### src/rtl/ch_cfg_pkg.sv
// Shared types and constants for the channel configuration sequencer.
package ch_cfg_pkg;

  localparam int unsigned CLK_FEQ = 50_000_000;
  localparam int unsigned PARAM_W = 16;

  typedef logic [PARAM_W-1:0] param_t;

  localparam logic [1:0] REG_FEQ   = 2'd0;
  localparam logic [1:0] REG_SCL   = 2'd1;
  localparam logic [1:0] REG_DUTY  = 2'd2;
  localparam logic [1:0] REG_DELAY = 2'd3;

  typedef enum logic [2:0] {
    ST_IDLE,
    ST_VALIDATE,
    ST_HOLD,
    ST_DONE,
    ST_ERR
  } state_e;

  typedef struct packed {
    param_t feq;
    param_t scl;
    param_t duty;
    param_t delay;
  } ch_param_t;

endpackage

### src/rtl/ch_cfg_check.sv
// Combinational legality check for one channel's parameter set.
module ch_cfg_check
  import ch_cfg_pkg::*;
(
  input  param_t feq_i,
  input  param_t scl_i,
  input  param_t duty_i,
  input  param_t delay_i,
  output logic   pass_o
);

  logic [PARAM_W:0] span_c;

  // Delay plus duty must still fit in one period counter.
  assign span_c = {1'b0, delay_i} + {1'b0, duty_i};

  assign pass_o = (feq_i != '0) && (scl_i != '0) && (scl_i >= feq_i) && !span_c[PARAM_W];

endmodule

### src/rtl/ch_config_sequencer.sv
// Host register front-end: shadow writes, then validate/hold/load/release
// of the masked channels on each commit.
module ch_config_sequencer
  import ch_cfg_pkg::*;
#(
  parameter int unsigned NUM_CH      = 4,
  parameter int unsigned HOLD_CYCLES = 2,
  parameter param_t      DEF_FEQ     = 16'd1000,
  parameter param_t      DEF_SCL     = 16'd10000
) (
  input  logic                        clk,
  input  logic                        rstn,
  input  logic                        wr_valid,
  output logic                        wr_ready,
  input  logic [$clog2(NUM_CH)+1:0]   wr_addr,
  input  logic [15:0]                 wr_data,
  input  logic                        commit_valid,
  output logic                        commit_ready,
  input  logic [NUM_CH-1:0]           commit_mask,
  output logic                        busy,
  output logic                        done,
  output logic                        err,
  output logic [$clog2(NUM_CH)-1:0]   err_ch,
  output logic [16*NUM_CH-1:0]        ch_sub_clk_feq,
  output logic [16*NUM_CH-1:0]        ch_sub_clk_scl,
  output logic [16*NUM_CH-1:0]        ch_duty_cycle,
  output logic [16*NUM_CH-1:0]        ch_delay_set,
  output logic [NUM_CH-1:0]           ch_rstn
);

  localparam int unsigned CH_W      = $clog2(NUM_CH);
  localparam int unsigned HOLD_W    = $clog2(HOLD_CYCLES + 1);
  localparam logic [CH_W-1:0]   LAST_IDX  = CH_W'(NUM_CH - 1);
  localparam logic [HOLD_W-1:0] LAST_HOLD = HOLD_W'(HOLD_CYCLES - 1);
  localparam ch_param_t RST_PARAM = {DEF_FEQ, DEF_SCL, 16'd0, 16'd0};

  state_e              state_q, state_d;
  logic [CH_W-1:0]     idx_q, idx_d;
  logic [HOLD_W-1:0]   hold_q, hold_d;
  logic [NUM_CH-1:0]   mask_q, mask_d;
  logic                fail_q, fail_d;
  logic [CH_W-1:0]     fail_ch_q, fail_ch_d;
  logic [CH_W-1:0]     err_ch_q, err_ch_d;
  logic [NUM_CH-1:0]   ch_rstn_q, rstn_d;
  logic                busy_q, busy_d;
  logic                done_q, done_d;
  logic                err_q, err_d;
  logic                load_c;

  ch_param_t           shadow_q [NUM_CH];
  ch_param_t           active_q [NUM_CH];
  ch_param_t           sel_c;
  logic                pass_c;

  logic                wr_fire_c;
  logic                commit_fire_c;
  logic [CH_W-1:0]     wr_ch_c;
  logic [1:0]          wr_reg_c;

  assign wr_ready      = (state_q == ST_IDLE);
  assign commit_ready  = (state_q == ST_IDLE);
  assign wr_fire_c     = wr_valid & wr_ready;
  assign commit_fire_c = commit_valid & commit_ready;
  assign wr_ch_c       = wr_addr[CH_W+1:2];
  assign wr_reg_c      = wr_addr[1:0];

  assign sel_c = shadow_q[idx_q];

  ch_cfg_check u_check (
    .feq_i   (sel_c.feq),
    .scl_i   (sel_c.scl),
    .duty_i  (sel_c.duty),
    .delay_i (sel_c.delay),
    .pass_o  (pass_c)
  );

  always_ff @(posedge clk or negedge rstn) begin : p_state
    if (!rstn) begin
      state_q <= ST_IDLE;
    end else begin
      state_q <= state_d;
    end
  end

  always_comb begin : p_next
    state_d   = state_q;
    idx_d     = idx_q;
    hold_d    = hold_q;
    mask_d    = mask_q;
    fail_d    = fail_q;
    fail_ch_d = fail_ch_q;
    err_ch_d  = err_ch_q;
    rstn_d    = ch_rstn_q;
    done_d    = 1'b0;
    err_d     = 1'b0;
    load_c    = 1'b0;
    unique case (state_q)
      ST_IDLE: begin
        if (commit_fire_c) begin
          state_d = ST_VALIDATE;
          mask_d  = commit_mask;
          idx_d   = '0;
          fail_d  = 1'b0;
        end
      end
      ST_VALIDATE: begin
        idx_d = idx_q + CH_W'(1);
        // Only the first failure is kept so err_ch reports the lowest channel.
        if (mask_q[idx_q] && !pass_c && !fail_q) begin
          fail_d    = 1'b1;
          fail_ch_d = idx_q;
        end
        if (idx_q == LAST_IDX) begin
          if (fail_d) begin
            state_d  = ST_ERR;
            err_d    = 1'b1;
            err_ch_d = fail_ch_d;
          end else begin
            state_d = ST_HOLD;
            load_c  = 1'b1;
            rstn_d  = ch_rstn_q & ~mask_q;
            hold_d  = '0;
          end
        end
      end
      ST_HOLD: begin
        hold_d = hold_q + HOLD_W'(1);
        if (hold_q == LAST_HOLD) begin
          state_d = ST_DONE;
          done_d  = 1'b1;
          rstn_d  = ch_rstn_q | mask_q;
        end
      end
      ST_DONE, ST_ERR: state_d = ST_IDLE;
      default:         state_d = ST_IDLE;
    endcase
    busy_d = (state_d != ST_IDLE);
  end

  always_ff @(posedge clk or negedge rstn) begin : p_regs
    if (!rstn) begin
      idx_q     <= '0;
      hold_q    <= '0;
      mask_q    <= '0;
      fail_q    <= 1'b0;
      fail_ch_q <= '0;
      err_ch_q  <= '0;
      ch_rstn_q <= '0;
      busy_q    <= 1'b0;
      done_q    <= 1'b0;
      err_q     <= 1'b0;
    end else begin
      idx_q     <= idx_d;
      hold_q    <= hold_d;
      mask_q    <= mask_d;
      fail_q    <= fail_d;
      fail_ch_q <= fail_ch_d;
      err_ch_q  <= err_ch_d;
      ch_rstn_q <= rstn_d;
      busy_q    <= busy_d;
      done_q    <= done_d;
      err_q     <= err_d;
    end
  end

  // Host writes land only while idle; unknown channel indices match nothing.
  always_ff @(posedge clk or negedge rstn) begin : p_shadow
    if (!rstn) begin
      for (int c = 0; c < NUM_CH; c++) shadow_q[c] <= RST_PARAM;
    end else if (wr_fire_c) begin
      for (int c = 0; c < NUM_CH; c++) begin
        if (wr_ch_c == CH_W'(c)) begin
          unique case (wr_reg_c)
            REG_FEQ:   shadow_q[c].feq   <= wr_data;
            REG_SCL:   shadow_q[c].scl   <= wr_data;
            REG_DUTY:  shadow_q[c].duty  <= wr_data;
            REG_DELAY: shadow_q[c].delay <= wr_data;
            default:   shadow_q[c]       <= shadow_q[c];
          endcase
        end
      end
    end
  end

  always_ff @(posedge clk or negedge rstn) begin : p_active
    if (!rstn) begin
      for (int c = 0; c < NUM_CH; c++) active_q[c] <= RST_PARAM;
    end else if (load_c) begin
      for (int c = 0; c < NUM_CH; c++) begin
        if (mask_q[c]) active_q[c] <= shadow_q[c];
      end
    end
  end

  for (genvar c = 0; c < NUM_CH; c++) begin : g_out
    assign ch_sub_clk_feq[16*c +: 16] = active_q[c].feq;
    assign ch_sub_clk_scl[16*c +: 16] = active_q[c].scl;
    assign ch_duty_cycle[16*c +: 16]  = active_q[c].duty;
    assign ch_delay_set[16*c +: 16]   = active_q[c].delay;
  end

  assign busy    = busy_q;
  assign done    = done_q;
  assign err     = err_q;
  assign err_ch  = err_ch_q;
  assign ch_rstn = ch_rstn_q;

endmodule

### config.mk
export PLATFORM = asap7
export DESIGN_NAME = ch_config_sequencer
export DESIGN_NICKNAME = d
export VERILOG_FILES = /design/src/rtl/ch_cfg_pkg.sv /design/src/rtl/ch_cfg_check.sv /design/src/rtl/ch_config_sequencer.sv
export SDC_FILE = /design/constraint.sdc
export NUM_CORES = 1
export LEC_CHECK = 0
export BUFFER_PORTS_ARGS = -buffer_cell BUFx2_ASAP7_75t_R
export CORE_MARGIN = 1
export CORE_UTILIZATION = 55
export CORNER = WC
export DETAILED_ROUTE_END_ITERATION = 6
export GPL_TIMING_DRIVEN = 0
export PLACE_DENSITY_LB_ADDON = 0.12
export SETUP_SLACK_MARGIN = 20.0
export SYNTH_ARGS = -nofsm -noshare
export SYNTH_HDL_FRONTEND = slang
export SYNTH_SLANG_ARGS = --single-unit
### constraint.sdc
# times in ps, capacitances in fF
create_clock -name clk -period 880 [get_ports clk]
set_input_delay 176 -clock clk [delete_from_list [all_inputs] [get_ports clk]]
set_output_delay 176 -clock clk [all_outputs]
set_load 5 [all_outputs]
Yosys cells after proc, flatten, opt, wreduce, memory -nomap -nowiden --
Cells that the tools add are included. W data, S select, Z words.
Storage, ports and cells: logic and storage cells 142, output and inout bits 267, flip-flop bits (word level) 535, input bits 28
Cells by class: equal/unequal tests 14, reduce and logical (&&, ||, !) cells 41, order comparisons 3, mux-type cells 32, add/subtract/negate cells 3, bitwise logic cells 6
Operators by type and width (count):
- $bmux W64 S2 | 1
- $mux W64 | 2
- $reduce_and A3 Y1 | 18
- $reduce_bool A16 Y1 | 2
- $add A16 B16 Y17 | 1
- $ge A16 B16 Y1 | 1
- $mux W1 | 12
- $mux W3 | 4
- $mux W4 | 3
- $reduce_and A2 Y1 | 6
- $eq A2 B2 Y1 const B | 5
- $pmux W3 S3 | 1
- $mux W2 | 4
- $pmux W2 S2 | 2
- $pmux W4 S2 | 1
- $eq A2 B1 Y1 const B | 3
- $ne A2 B2 Y1 const B | 3
- $logic_and A1 B1 Y1 | 5
- $add A2 B1 Y2 const B | 2
- $and A4 B4 Y4 | 1
- $logic_not A2 Y1 | 2
- $not A4 Y4 | 1
- $or A4 B4 Y4 | 1
- $reduce_and A4 Y1 | 1
- 13 further kinds | 17

Depth between registers and ports, before layout --
Gate-level depths: netlist of run 1.
word-level depth 17, depth in mapped cells 14, gate-level depth less buffers 9

By module --
Synthesis of run 1 repeated with hierarchy kept, for this count alone.
Unflattened totals: cells, all modules 2660, area total of the unflattened synthesis 391.036 µm²
By module, submodules not included:
- ch_config_sequencer | seq. area each 202.429 µm², times used 1, area an instance 379.401 µm², cells an instance 2554
- ch_cfg_check | seq. area each 0.000 µm², times used 1, area an instance 11.635 µm², cells an instance 106

Worst setup path after synthesis of run 1 --
OpenSTA, ideal clock, no wires.
path kind register to register, start point register idx_q[1], end point register active_q, in the netlist ch_sub_clk_feq[48], arrival time 684.6 ps, required time 845.4 ps, stages on the path, launching flop included 14, setup time 34.6 ps, path buffers 4, period minus slack after synthesis 719.2 ps, slack 160.8 ps, cell sequence DFFASRHQNx1 INVx1 BUFx2 BUFx2 AO211x2 AND4x1 AO211x2 AO211x2 AO211x2 AO21x1 AND4x1 BUFx3 BUFx3 OA21x2
Between the ends: longest elaborated chain between the ends 17, elaborated cells between the ends (all ways) 24, those cells by class 1 x add/sub; 1 x order compare; 1 x eq/ne; 10 x mux; 1 x bitwise; 10 x reduce/logical
RTL lines:
- from (decl) | RTL line ch_config_sequencer.sv:38 | logic [CH_W-1:0] idx_q, idx_d;
- from (signal assigned) | RTL line ch_config_sequencer.sv:153 | idx_q <= idx_d;
- branches (longest 14 deep; another with $add A16 B16 Y17)
- $mux W1 (*) | RTL line ch_config_sequencer.sv:113 | if (idx_q == LAST_IDX) begin
- $mux W1 (*) | RTL line ch_config_sequencer.sv:97 | unique case (state_q)
- $reduce_and A2 Y1 (no source line) (*)
- to (signal, indexed assignment) | RTL line ch_config_sequencer.sv:190 | if (mask_q[c]) active_q[c] <= shadow_q[c];
- to (decl) | RTL line ch_config_sequencer.sv:51 | ch_param_t active_q [NUM_CH];
Mark *: on every way between the ends. The select of a mux whose other input is x is not followed. A chain may end at the register's enable or synchronous reset.

Worst setup path in the final report of run 1 --
start point register idx_q[0], end point register active_q, in the netlist ch_delay_set[26]
The elaborated chain is that of the path after synthesis.

==> out/qor.txt, run 1 <==
status - complete, no violations
DRT Wirelength - 11.8 mm
Hold Vio Cnt, Final - 0
setup bufs post-CTS - 0
Main synth FF type - DFFASRHQNx1
CP bufs+invs - 5
commonest non-fill, non-tap cells in the layout - INVx1 (538), DFFASRHQNx1 (534), TIEHIx1 (534)
crit path time final - 850 ps
pin count of the biggest net entering global routing - 68
die width - 29.1 um
CP max FO - 10
setup TNS - 0 ps
CP required - 995 ps
Cells after Synth - 2,834
Skew-Pair Late Insertion Delay - 156 ps
Worst Path Arrival - 965 ps
DP HPWL - 8.89 mm
Diodes inserted - 0
Async SR Flop Fraction - 1.00
syn_area_per_cell - 0.142 um2
slowest CP cell - DFFASRHQNx1
Clock Skew - 20.5 ps
fill count - 3,817
clk root buf - BUFx8
post-route ant nets - 0
M3 WL post-DR - 5.85 mm
Crit path max-delay family - compound AO/OA/AOI/OAI gates
full die area - 845 um2
I/O Pins - 295
Routed wire per std cell - 2.96 um
area of the mapped netlist - 403 um2
Worst-path clk slew - 25 ps
M2 WL - 3.54 mm
crit-path cells - BUFx6f, BUFx4f, BUFx2, AO21x1, AO21x1, AO222x2, OR4x1, OA211x2, AOI21x1, BUFx4f, BUFx2, OR4x1, OA21x2
Final period util - 0.966
unrepaired setup endpoints after global routing - true
vias in the first global route - 27.8k
aggregate global routing overflow - 0
DR WL M4 - 1.75 mm
Ys Warns - 1
GRT Overall Usage - 0.164
first-pass GRT wire length - 16.9 mm
share of layout cells above drive strength 1 - 0.296
Longest Clk Path Bufs - 3
via/cell ratio - 7.85
Pwr Density - 7690 nW/um2
max-cap violations - 0
DRT iter0 DRCs - 799
min-delay worst type - in2async
CP max stage delay - 96 ps
Cell Rows - 99
P_leak - 4250 nW
drt drc - 0
hold buffer count at cts - 0
CTS tree - done
fmax - 1180 MHz
gp weighted congestion - 0.711
area growth from synthesis to layout - 17.1%
RR Startpoint - idx_q[0]
H-tree levels - 1
PortBufs - 294
Num CTS Buffers - 30
clock sink count - 534
nets@finish - 3,730
via count - 31.2k
Rel. slew slack - 0.507
Seq/Total Area, Yosys - 0.503
Synth Register Bits - 534
Worst setup SP type - register
final setup vio count - 0
VDD IR max - 3.59 mV
initial core utilization - 0.558
Setup crit end kind - register
synth unique cells - 41
Final Power - 0.00363 W
Slew @ Worst Pin - 158 ps
Max Slew Vio Count - 0
Die Ht - 29.1 um
Crit Path Class - reg2reg
commonest non-fill, non-tap cell in the layout - INVx1
DRT Pass-1 Iters - 4
Critical Path Source - idx_q[0]
dpl cells - 3,918
final cell count without fillers - 3,974
core area - 722 um2
what timing repair did:
item	in CTS	in global routing
gates resized for setup	3	8
hold endpoints to repair	0	0
endpoints found under the setup margin	134	197
routing by layer:
| layer | vias up | global-route usage | part of all wire |
|---|---|---|---|
| M5 | 21 | 0.0462 | 0.051 |
| M1 | 10600 | - | - |
| M3 | 3052 | 0.345 | 0.50 |
| M2 | 17000 | 0.366 | 0.30 |
| M7 | - | 0.000600 | 0.00042 |
| M4 | 513 | 0.0479 | 0.15 |
| M6 | 5 | 0.00325 | 0.0025 |
cell families (layout without fill, tap and decap cells):
| group | Yosys count | after routing | share of synthesized area |
|---|---|---|---|
| AOI/OAI and AO/OA | 744 | 744 | 0.211 |
| buffers and inverters | 769 | 1128 | 0.103 |
| and+or+nand+nor | 777 | 777 | 0.181 |
| DFF | 534 | 534 | 0.503 |
| adders and majority gates | 3 | 3 | 0.000977 |
| other | 1 | 534 | 0.000109 |
| xor gates and xnor gates | 6 | 6 | 0.00239 |
through the flow:
stage	setup WS [ps]	instance area, um2	utilization	hold WS, ps
after floorplan	161	426	-	79.8
after global placement	-1560	455	0.630	83.3
after detailed placement	9.26	459	0.636	84.0
after CTS	21.3	472	0.654	20.4
after global routing	17.4	472	0.654	19.0
final	29.9	472	0.654	21.9
Yosys cell counts, drive strengths merged (2+ instances only):
master | count | share of area
AND2 | 79 | 0.017
AND3 | 38 | 0.0083
AND4 | 26 | 0.0066
AND5 | 3 | 0.0013
AO21 | 277 | 0.060
AO211 | 68 | 0.039
AO22 | 6 | 0.0020
AO221 | 4 | 0.0014
AO32 | 3 | 0.00087
AOI21 | 7 | 0.0020
AOI211 | 17 | 0.0074
AOI22 | 5 | 0.0018
BUF | 229 | 0.044
DFFASRHQN | 534 | 0.50
INV | 540 | 0.059
MAJ | 3 | 0.00098
NAND2 | 71 | 0.015
NOR2 | 256 | 0.056
NOR3 | 2 | 0.00080
OA21 | 268 | 0.068
OA211 | 70 | 0.020
OA22 | 2 | 0.00072
OAI21 | 3 | 0.00087
OAI22 | 9 | 0.0033
OR2 | 11 | 0.0024
OR3 | 17 | 0.0037
OR4 | 271 | 0.069
OR5 | 3 | 0.00087
XNOR2 | 4 | 0.0016
XOR2 | 2 | 0.00080
sequential cells by signal, indices dropped and copies added, names as in the netlist:
signal / count
shadow_q: 256
ch_delay_set: 64
ch_duty_cycle: 64
ch_sub_clk_feq: 64
ch_sub_clk_scl: 64
ch_rstn: 4
mask_q: 4
err_ch: 2
fail_ch_q: 2
hold_q: 2
idx_q: 2
state_q: 2
busy: 1
done: 1
err: 1
fail_q: 1
final timing paths:
check                                           to  slack, ps  depth (start not counted)
worst max-delay path              ch_delay_set[26]         30                         13
worst min-delay path              ch_delay_set[23]         22                          1
worst max register to register    ch_delay_set[26]         30                         13
worst min register to register        fail_ch_q[0]         84                          1
max in group asynchronous       ch_sub_clk_feq[35]        479                          5
min in group clk                         mask_q[3]         54                          2
power by group:
part	switching, W	internal (W)	total, W
sequential	0.000209	0.000957	0.00117
combinational	0.00120	0.000840	0.00204
clock	0.000202	0.000215	0.000418
total	0.00161	0.00201	0.00363
worst reg2reg max path, stage by stage, from the launching register on:
cell and delay [ps]:
DFFASRHQNx1 96, BUFx6f 43, BUFx4f 44, BUFx2 67
AO21x1 50, AO21x1 47, AO222x2 66, OR4x1 72
OA211x2 67, AOI21x1 56, BUFx4f 69, BUFx2 66
OR4x1 39, OA21x2 34
cell type report:
| cell class | instances | area (um2) | area share |
|---|---|---|---|
| plain buffers | 229 | 17.8 | 0.0378 |
| well taps | 248 | 7.23 | 0.0153 |
| clock buffers | 39 | 11.0 | 0.0233 |
| flip-flops and latches | 534 | 202 | 0.429 |
| multi-input cells | 1530 | 159 | 0.337 |
| inverters | 540 | 23.6 | 0.0501 |
| repair buffers | 303 | 25.5 | 0.0540 |
| tie cells | 534 | 23.4 | 0.0495 |
| clock inverters | 17 | 1.84 | 0.00389 |
(Power assumes the default switching activity.)
==> run 2, diff against run 1 <==
Settings changed: SYNTH_HIERARCHICAL set to 1, SYNTH_MINIMUM_KEEP_SIZE set to 0.
==> out/qor.txt, run 2 <==
min-delay worst type - in2async
Commonest cells post-synth - DFFASRHQNx1 (534), INVx1 (382), AO21x1 (333)
largest reg by FF count - shadow_q
core area - 704 um2 (-2.4%)
Seq/Total Area, Yosys - 0.518 (+0.0151)
CP max FO - 10 (unchanged)
I/O Pins - 295 (unchanged)
Setup WS post-layout - -48.6 ps (-78.5 ps)
DP HPWL - 8.13 mm (-8.5%)
Diodes inserted - 0 (unchanged)
aggregate global routing overflow - 0 (unchanged)
Ys Warns - 33 (+32)
first-pass GRT wire length - 15.7 mm (-7.0%)
via count - 30.0k (-3.8%)
Final Core Density - 0.669 (+0.0153)
DRT Pass-1 Iters - 4 (unchanged)
max FFs per register - 256 (unchanged)
status - finished with violations
Worst Path Arrival - 1044 ps (+79 ps)
die width - 28.7 um (-1.4%)
synth unique cells - 38 (-7.3%)
drt drc - 0 (unchanged)
Routed wire per std cell - 2.82 um (-4.9%)
dpl cells - 3,741 (-4.5%)
xor and xnor area share after synthesis - 0.00664 (+0.00425)
Synth Register Bits - 534 (unchanged)
Rel. slew slack - 0.468 (-0.0390)
commonest non-fill, non-tap cells in the layout - DFFASRHQNx1 (534), TIEHIx1 (534), BUFx2 (455)
Critical R2R Capture - ch_sub_clk_feq[32]
Setup crit end kind - register
via/cell ratio - 7.81 (-0.49%)
Num CTS Buffers - 30 (unchanged)
failing checks - negative setup slack
gp weighted congestion - 0.640 (-9.9%)
area growth from synthesis to layout - 20.5%
Skew-Pair Late Insertion Delay - 153 ps (-3 ps)
Cells after Synth - 2,660 (-6.1%)
Longest Clk Path Bufs - 3 (unchanged)
final setup vio count - 263 (+263)
CTS tree - done
M3 WL post-DR - 5.26 mm (-10%)
Compound-Gate Fraction of Synth Area - 0.208 (-0.00310)
R2R Setup Slk - -49 ps (-79 ps)
nets@finish - 3,598 (-3.5%)
clock sink count - 534 (unchanged)
fmax - 1080 MHz (-8.5%)
Main synth FF type - DFFASRHQNx1
Critical Path Source - idx_q[0]
M2 WL - 3.59 mm (+1.4%)
Final period util - 1.06 (+0.0892)
top-count cell post-synth - DFFASRHQNx1
final cell count without fillers - 3,840 (-3.4%)
RR Startpoint - idx_q[0]
largest family of logic cells by synthesized area - compound AO/OA/AOI/OAI gates
slowest CP cell - DFFASRHQNx1
GRT Overall Usage - 0.153 (-0.0114)
Pwr Density - 7960 nW/um2 (+3.6%)
Adder-Cell Fraction of Synth Area - 0.00235 (+0.00137)
H-tree levels - 1 (unchanged)
DRT Wirelength - 10.8 mm (-8.1%)
placed cell area - 450 um2 (-2.0%)
crit-path cells - BUFx6f, BUFx12f, BUFx4, BUFx2, NAND2x1, OA211x2, AO21x1, INVx1, AOI22x1, OA21x2, AND4x1, OA211x2, OA31x2, INVx2, AND3x2, AO22x2, OR4x1, BUFx6f, BUFx12f, AOI21x1
CP required - 995 ps (about the same)
Worst-path clk slew - 27 ps (+2 ps)
Clock Skew - 18.7 ps (-1.80 ps)
worst setup path end - ch_sub_clk_feq[32]
share of the synthesized area in the top cell type - 0.518 (+0.0151)
hold buffer count at cts - 0 (unchanged)
P_leak - 4400 nW (+3.5%)
clk root buf - BUFx8
full die area - 822 um2 (-2.7%)
max-cap violations - 0 (unchanged)
Slew @ Worst Pin - 170 ps (+12.5 ps)
CP max stage delay - 107 ps (+12 ps)
Async SR Flop Fraction - 1.00 (unchanged)
vias in the first global route - 25.9k (-6.9%)
DR WL M4 - 1.63 mm (-6.5%)
DRT iter0 DRCs - 941 (+18%)
Max Slew Vio Count - 0 (unchanged)
Cell Rows - 98 (-1.0%)
Worst setup SP type - register
PortBufs - 294 (unchanged)
top cells by area, synth - DFFASRHQNx1 (52%), AOI21x1 (7.8%), AO21x1 (7.4%), AND4x1 (6.8%), NOR2x1 (5.7%)
post-route ant nets - 0 (unchanged)
Hold Vio Cnt, Final - 0 (unchanged)
simple-gate portion of the synthesized area - 0.171 (-0.00974)
VDD IR max - 3.82 mV (+6.4%)
syn_area_per_cell - 0.147 um2 (+3.4%)
initial core utilization - 0.555 (-0.00298)
unrepaired setup endpoints after global routing - true
fill count - 3,728 (-2.3%)
share of layout cells above drive strength 1 - 0.238 (-0.0579)
Crit Path Class - reg2reg
max layer used - M7
crit path time final - 929 ps (+78.5 ps)
design area - 471 um2 (-0.11%)
pin count of the biggest net entering global routing - 71 (+4.4%)
worst reg2reg path depth - 20 (+7)
Die Ht - 28.7 um (-1.4%)
area of the mapped netlist - 391 um2 (-2.9%)
post-synth top area cell - DFFASRHQNx1
## run 2: changes by cell type in the layout (fill, tap and decap cells not counted), moves of 20 or more
cell	change
AOI21x1	+255
OA21x2	-226
AND3x1	-20
AND2x2	-58
OR2x2	+40
AO211x2	-68
AND4x1	+231
OAI21x1	+44
INVx1	-159
OR4x1	-261
BUFx12f	+51
BUFx6f	+22
AO21x1	+51
## run 2: worst min-delay path by stage
| stage | startpoint | end | slack (ps) |
|---|---|---|---|
| 2_1_floorplan | ch_delay_set[10] | ch_delay_set[10] | 81 |
| 3_3_place_gp | ch_sub_clk_feq[40] | ch_sub_clk_feq[40] | 84 |
| 3_5_place_dp | ch_sub_clk_scl[39] | ch_sub_clk_scl[39] | 85 |
| 4_1_cts | rstn | ch_sub_clk_feq[18] | 31 |
| 5_1_grt | rstn | ch_sub_clk_scl[11] | 31 |
| 6_report | rstn | ch_sub_clk_scl[14] | 36 |
## run 2: area by class of cell
| cell class | count | area (um2) | share of cell area |
|---|---|---|---|
| sequential | 534 | 202 | 0.430 |
| multi-input combinational | 1518 | 152 | 0.322 |
| timing repair buffer | 347 | 30.2 | 0.0640 |
| buffer | 223 | 26.6 | 0.0564 |
| tie | 534 | 23.4 | 0.0496 |
| inverter | 382 | 16.8 | 0.0355 |
| clock buffer | 43 | 11.7 | 0.0248 |
| tap | 246 | 7.17 | 0.0152 |
| clock inverter | 13 | 1.39 | 0.00294 |
## run 2: cell families (layout without fill, tap and decap cells)
logic type	Yosys count	count (layout)
AO/OA/AOI/OAI	778	778
XOR/XNOR	16	16
adder cells (fa/ha/maj)	7	7
buffers and inverters	607	1008
flip-flops	534	534
other	1	534
AND/OR/NAND/NOR	717	717
## run 2: timing repair
action,in CTS,in global routing
setup buffers,32,2
resized for setup,89,21
pin swaps,16,5
endpoints found under the hold margin,0,0
setup endpoints to repair,266,267
cloned,9,2
## run 2: stage by stage
step	setup TNS [ps]	hold WS [ps]	worst slack (ps)	total power (W)
finish	-9761	36.0	-48.6	0.00375
global route	-13272	30.7	-58.8	0.00385
CTS	-6559	31.1	-32.1	0.00369
detailed placement	-33157	84.8	-146	0.00316
global placement	-632354	84.1	-1545	0.00314
floorplan	0	81.1	11.1	0.00273
## run 2: layer usage
metal  global-route usage  vias up
M1                      -    10100
M2                  0.376    16700
M3                  0.307     2864
M4                 0.0406      299
M5                 0.0295        6
M6                      0        2
M7                      0        -
## run 2: where the power goes
group	switching, W	internal [W]	total [W]
Clock	0.000201	0.000226	0.000427
Sequential	0.000300	0.00102	0.00132
Combinational	0.00108	0.000925	0.00200
Total	0.00158	0.00217	0.00375
## run 2: critical path: cells and delay by family (launching register included)
| kind | cells | cell delay (ps) |
|---|---|---|
| compound gates | 8 | 298 |
| buf+inv | 8 | 295 |
| flops | 1 | 107 |
| simple gates | 4 | 176 |
==> run 3, diff against run 2 <==
Settings changed: SETUP_SLACK_MARGIN 20.0 to not set.
==> out/qor.txt, run 3 (synthesized netlist as in run 2, its figures left out) <==
status - finished with violations
failing checks - negative setup slack
largest reg by FF count - shadow_q
setup TNS - -9963 ps (-203 ps)
Routed wire per std cell - 2.82 um (-0.15%)
aggregate global routing overflow - 0 (unchanged)
DRT iter0 DRCs - 799 (-15%)
footprint of the multi-input gates - 152 um2 (about the same)
Longest Clk Path Bufs - 3 (unchanged)
hold buffer count at cts - 0 (unchanged)
pin count of the biggest net entering global routing - 77 (+8.5%)
Setup crit end kind - register
core area - 704 um2 (unchanged)
M2 WL - 3.61 mm (+0.56%)
crit-path cells - BUFx6f, BUFx12f, BUFx12f, NAND2x1, OA211x2, AO21x2, OR4x1, OR5x1, OAI22x1, OR4x1, AOI21x1, OA31x2, INVx2, AND3x2, AOI221x1, BUFx3, BUFx6f, BUFx12f, BUFx6f, AND4x1, AOI21x1
Final Core Density - 0.667 (-0.00170)
crit path time final - 936 ps (+7.14 ps)
gp weighted congestion - 0.635 (-0.83%)
design area - 470 um2 (-0.25%)
Comb pwr share - 0.530 (-0.004)
Rel. slew slack - 0.537 (+0.0693)
via count - 30.0k (-0.077%)
Cell Rows - 98 (unchanged)
Hold Vio Cnt, Final - 0 (unchanged)
VDD IR max - 3.45 mV (-9.6%)
max-cap violations - 0 (unchanged)
PortBufs - 294 (unchanged)
fill count - 3,655 (-2.0%)
Num CTS Buffers - 30 (unchanged)
full die area - 822 um2 (unchanged)
Die Ht - 28.7 um (unchanged)
drt drc - 0 (unchanged)
Slew @ Worst Pin - 148 ps (-22.2 ps)
DP HPWL - 8.16 mm (+0.30%)
fmax - 1070 MHz (-0.76%)
DRT Wirelength - 10.8 mm (about the same)
die width - 28.7 um (unchanged)
initial core utilization - 0.555 (unchanged)
Max Slew Vio Count - 0 (unchanged)
placed cell area - 447 um2 (-0.54%)
DRT Pass-1 Iters - 6 (+2)
P_sw - 0.00158 W (about the same)
CP required - 987 ps (-8 ps)
vias in the first global route - 25.7k (-0.83%)
I/O Pins - 295 (unchanged)
Skew-Pair Late Insertion Delay - 153 ps (about the same)
Placement Setup Slack - -175 ps (-29.2 ps)
Clock Skew - 20.4 ps (+1.72 ps)
nets@finish - 3,603 (+0.14%)
P_leak - 4380 nW (-0.57%)
sw frac - 0.424 (+0.00357)
via/cell ratio - 7.80 (-0.21%)
Final period util - 1.06 (+0.00812)
GRT Overall Usage - 0.153 (about the same)
max FFs per register - 256 (unchanged)
Pwr Density - 7910 nW/um2 (-0.62%)
final setup vio count - 265 (+0.76%)
H-tree levels - 1 (unchanged)
min-delay worst type - in2async
internal power - 0.00214 W (-1.5%)
Worst setup SP type - register
first-pass GRT wire length - 15.7 mm (-0.42%)
DR WL M4 - 1.66 mm (+1.4%)
Seq. cell area - 202 um2 (unchanged)
unrepaired setup endpoints after global routing - true
M3 WL post-DR - 5.21 mm (-1.0%)
Diodes inserted - 0 (unchanged)
CP max FO - 9 (-1)
clk root buf - BUFx8
Crit Path Class - reg2reg
Worst Path Arrival - 1043 ps (about the same)
commonest non-fill, non-tap cells in the layout - DFFASRHQNx1 (534), TIEHIx1 (534), BUFx2 (454)
share of layout cells above drive strength 1 - 0.238 (+0.000503)
Min Hold Slack - 29.3 ps (-6.72 ps)
Setup WS post-layout - -55.7 ps (-7.14 ps)
CP max stage delay - 95 ps (-13 ps)
sequential power share - 0.355 (+0.003)
CTS tree - done
slowest CP cell - DFFASRHQNx1
max layer used - M6
clock sink count - 534 (unchanged)
Clock power frac - 0.115 (about the same)
Worst-path clk slew - 27 ps (about the same)
post-route ant nets - 0 (unchanged)
area growth from synthesis to layout - 20.2%
[run 3: cell types whose count changed in the layout (fill, tap and decap cells not counted), sizes merged]
cell,before,now
BUF,613,616
INV,394,396
[run 3: cell type report]
cell class | instances | area share
multi-input combinational | 1518 | 0.323
timing repair buffer | 351 | 0.0639
buffer | 224 | 0.0543
sequential | 534 | 0.431
clock inverter | 15 | 0.00354
tap | 246 | 0.0153
inverter | 382 | 0.0356
clock buffer | 41 | 0.0243
tie | 534 | 0.0497
[run 3: path summary, 6_finish.rpt]
kind	slack, ps	start	depth (start not counted)	end
max in group asynchronous	424	rstn	5	ch_sub_clk_scl[52]
worst max register to register	-56	idx_q[0]	21	ch_delay_set[51]
min in group clk	61	commit_mask[3]	2	mask_q[3]
worst min-delay path	29	rstn	1	ch_sub_clk_scl[12]
worst min register to register	83	ch_duty_cycle[25]	1	ch_duty_cycle[25]
worst max-delay path	-56	idx_q[0]	21	ch_delay_set[51]
[run 3: stage by stage]
step | instances | power (W)
after floorplan | 3193 | 0.00268
after global placement | 3733 | 0.00309
after detailed placement | 3741 | 0.00311
after CTS | 3834 | 0.00366
after global routing | 3845 | 0.00381
final | 3845 | 0.00372
[run 3: critical path, delay by kind of cell, from the launching register on]
kind,cells,cell delay [ps]
and+or+nand+nor,6,263
buffers and inverters,8,260
AOI/OAI and AO/OA,7,260
DFF,1,95
[run 3: repair_timing]
item                                    4_1_cts  5_1_grt
pin swaps                                    14        5
cloned                                        6        3
hold endpoints to repair                      0        0
resized for setup                           131       37
endpoints found under the setup margin      266      264
setup buffers                                32        9
[run 3: layer usage]
layer  GRT usage  up-vias
M1             -    10200
M3         0.305     2876
M6             0        0
M7             0        -
M4        0.0466      311
M2         0.374    16600
M5        0.0287        8
[run 3: power groups by stage]
stage          Combinational, W  Sequential, W  Clock, W
2_1_floorplan           0.00142        0.00126         0
3_3_place_gp            0.00175        0.00134         0
3_5_place_dp            0.00179        0.00132         0
4_1_cts                 0.00192        0.00131  0.000428
5_1_grt                 0.00203        0.00133  0.000444
6_report                0.00197        0.00132  0.000428
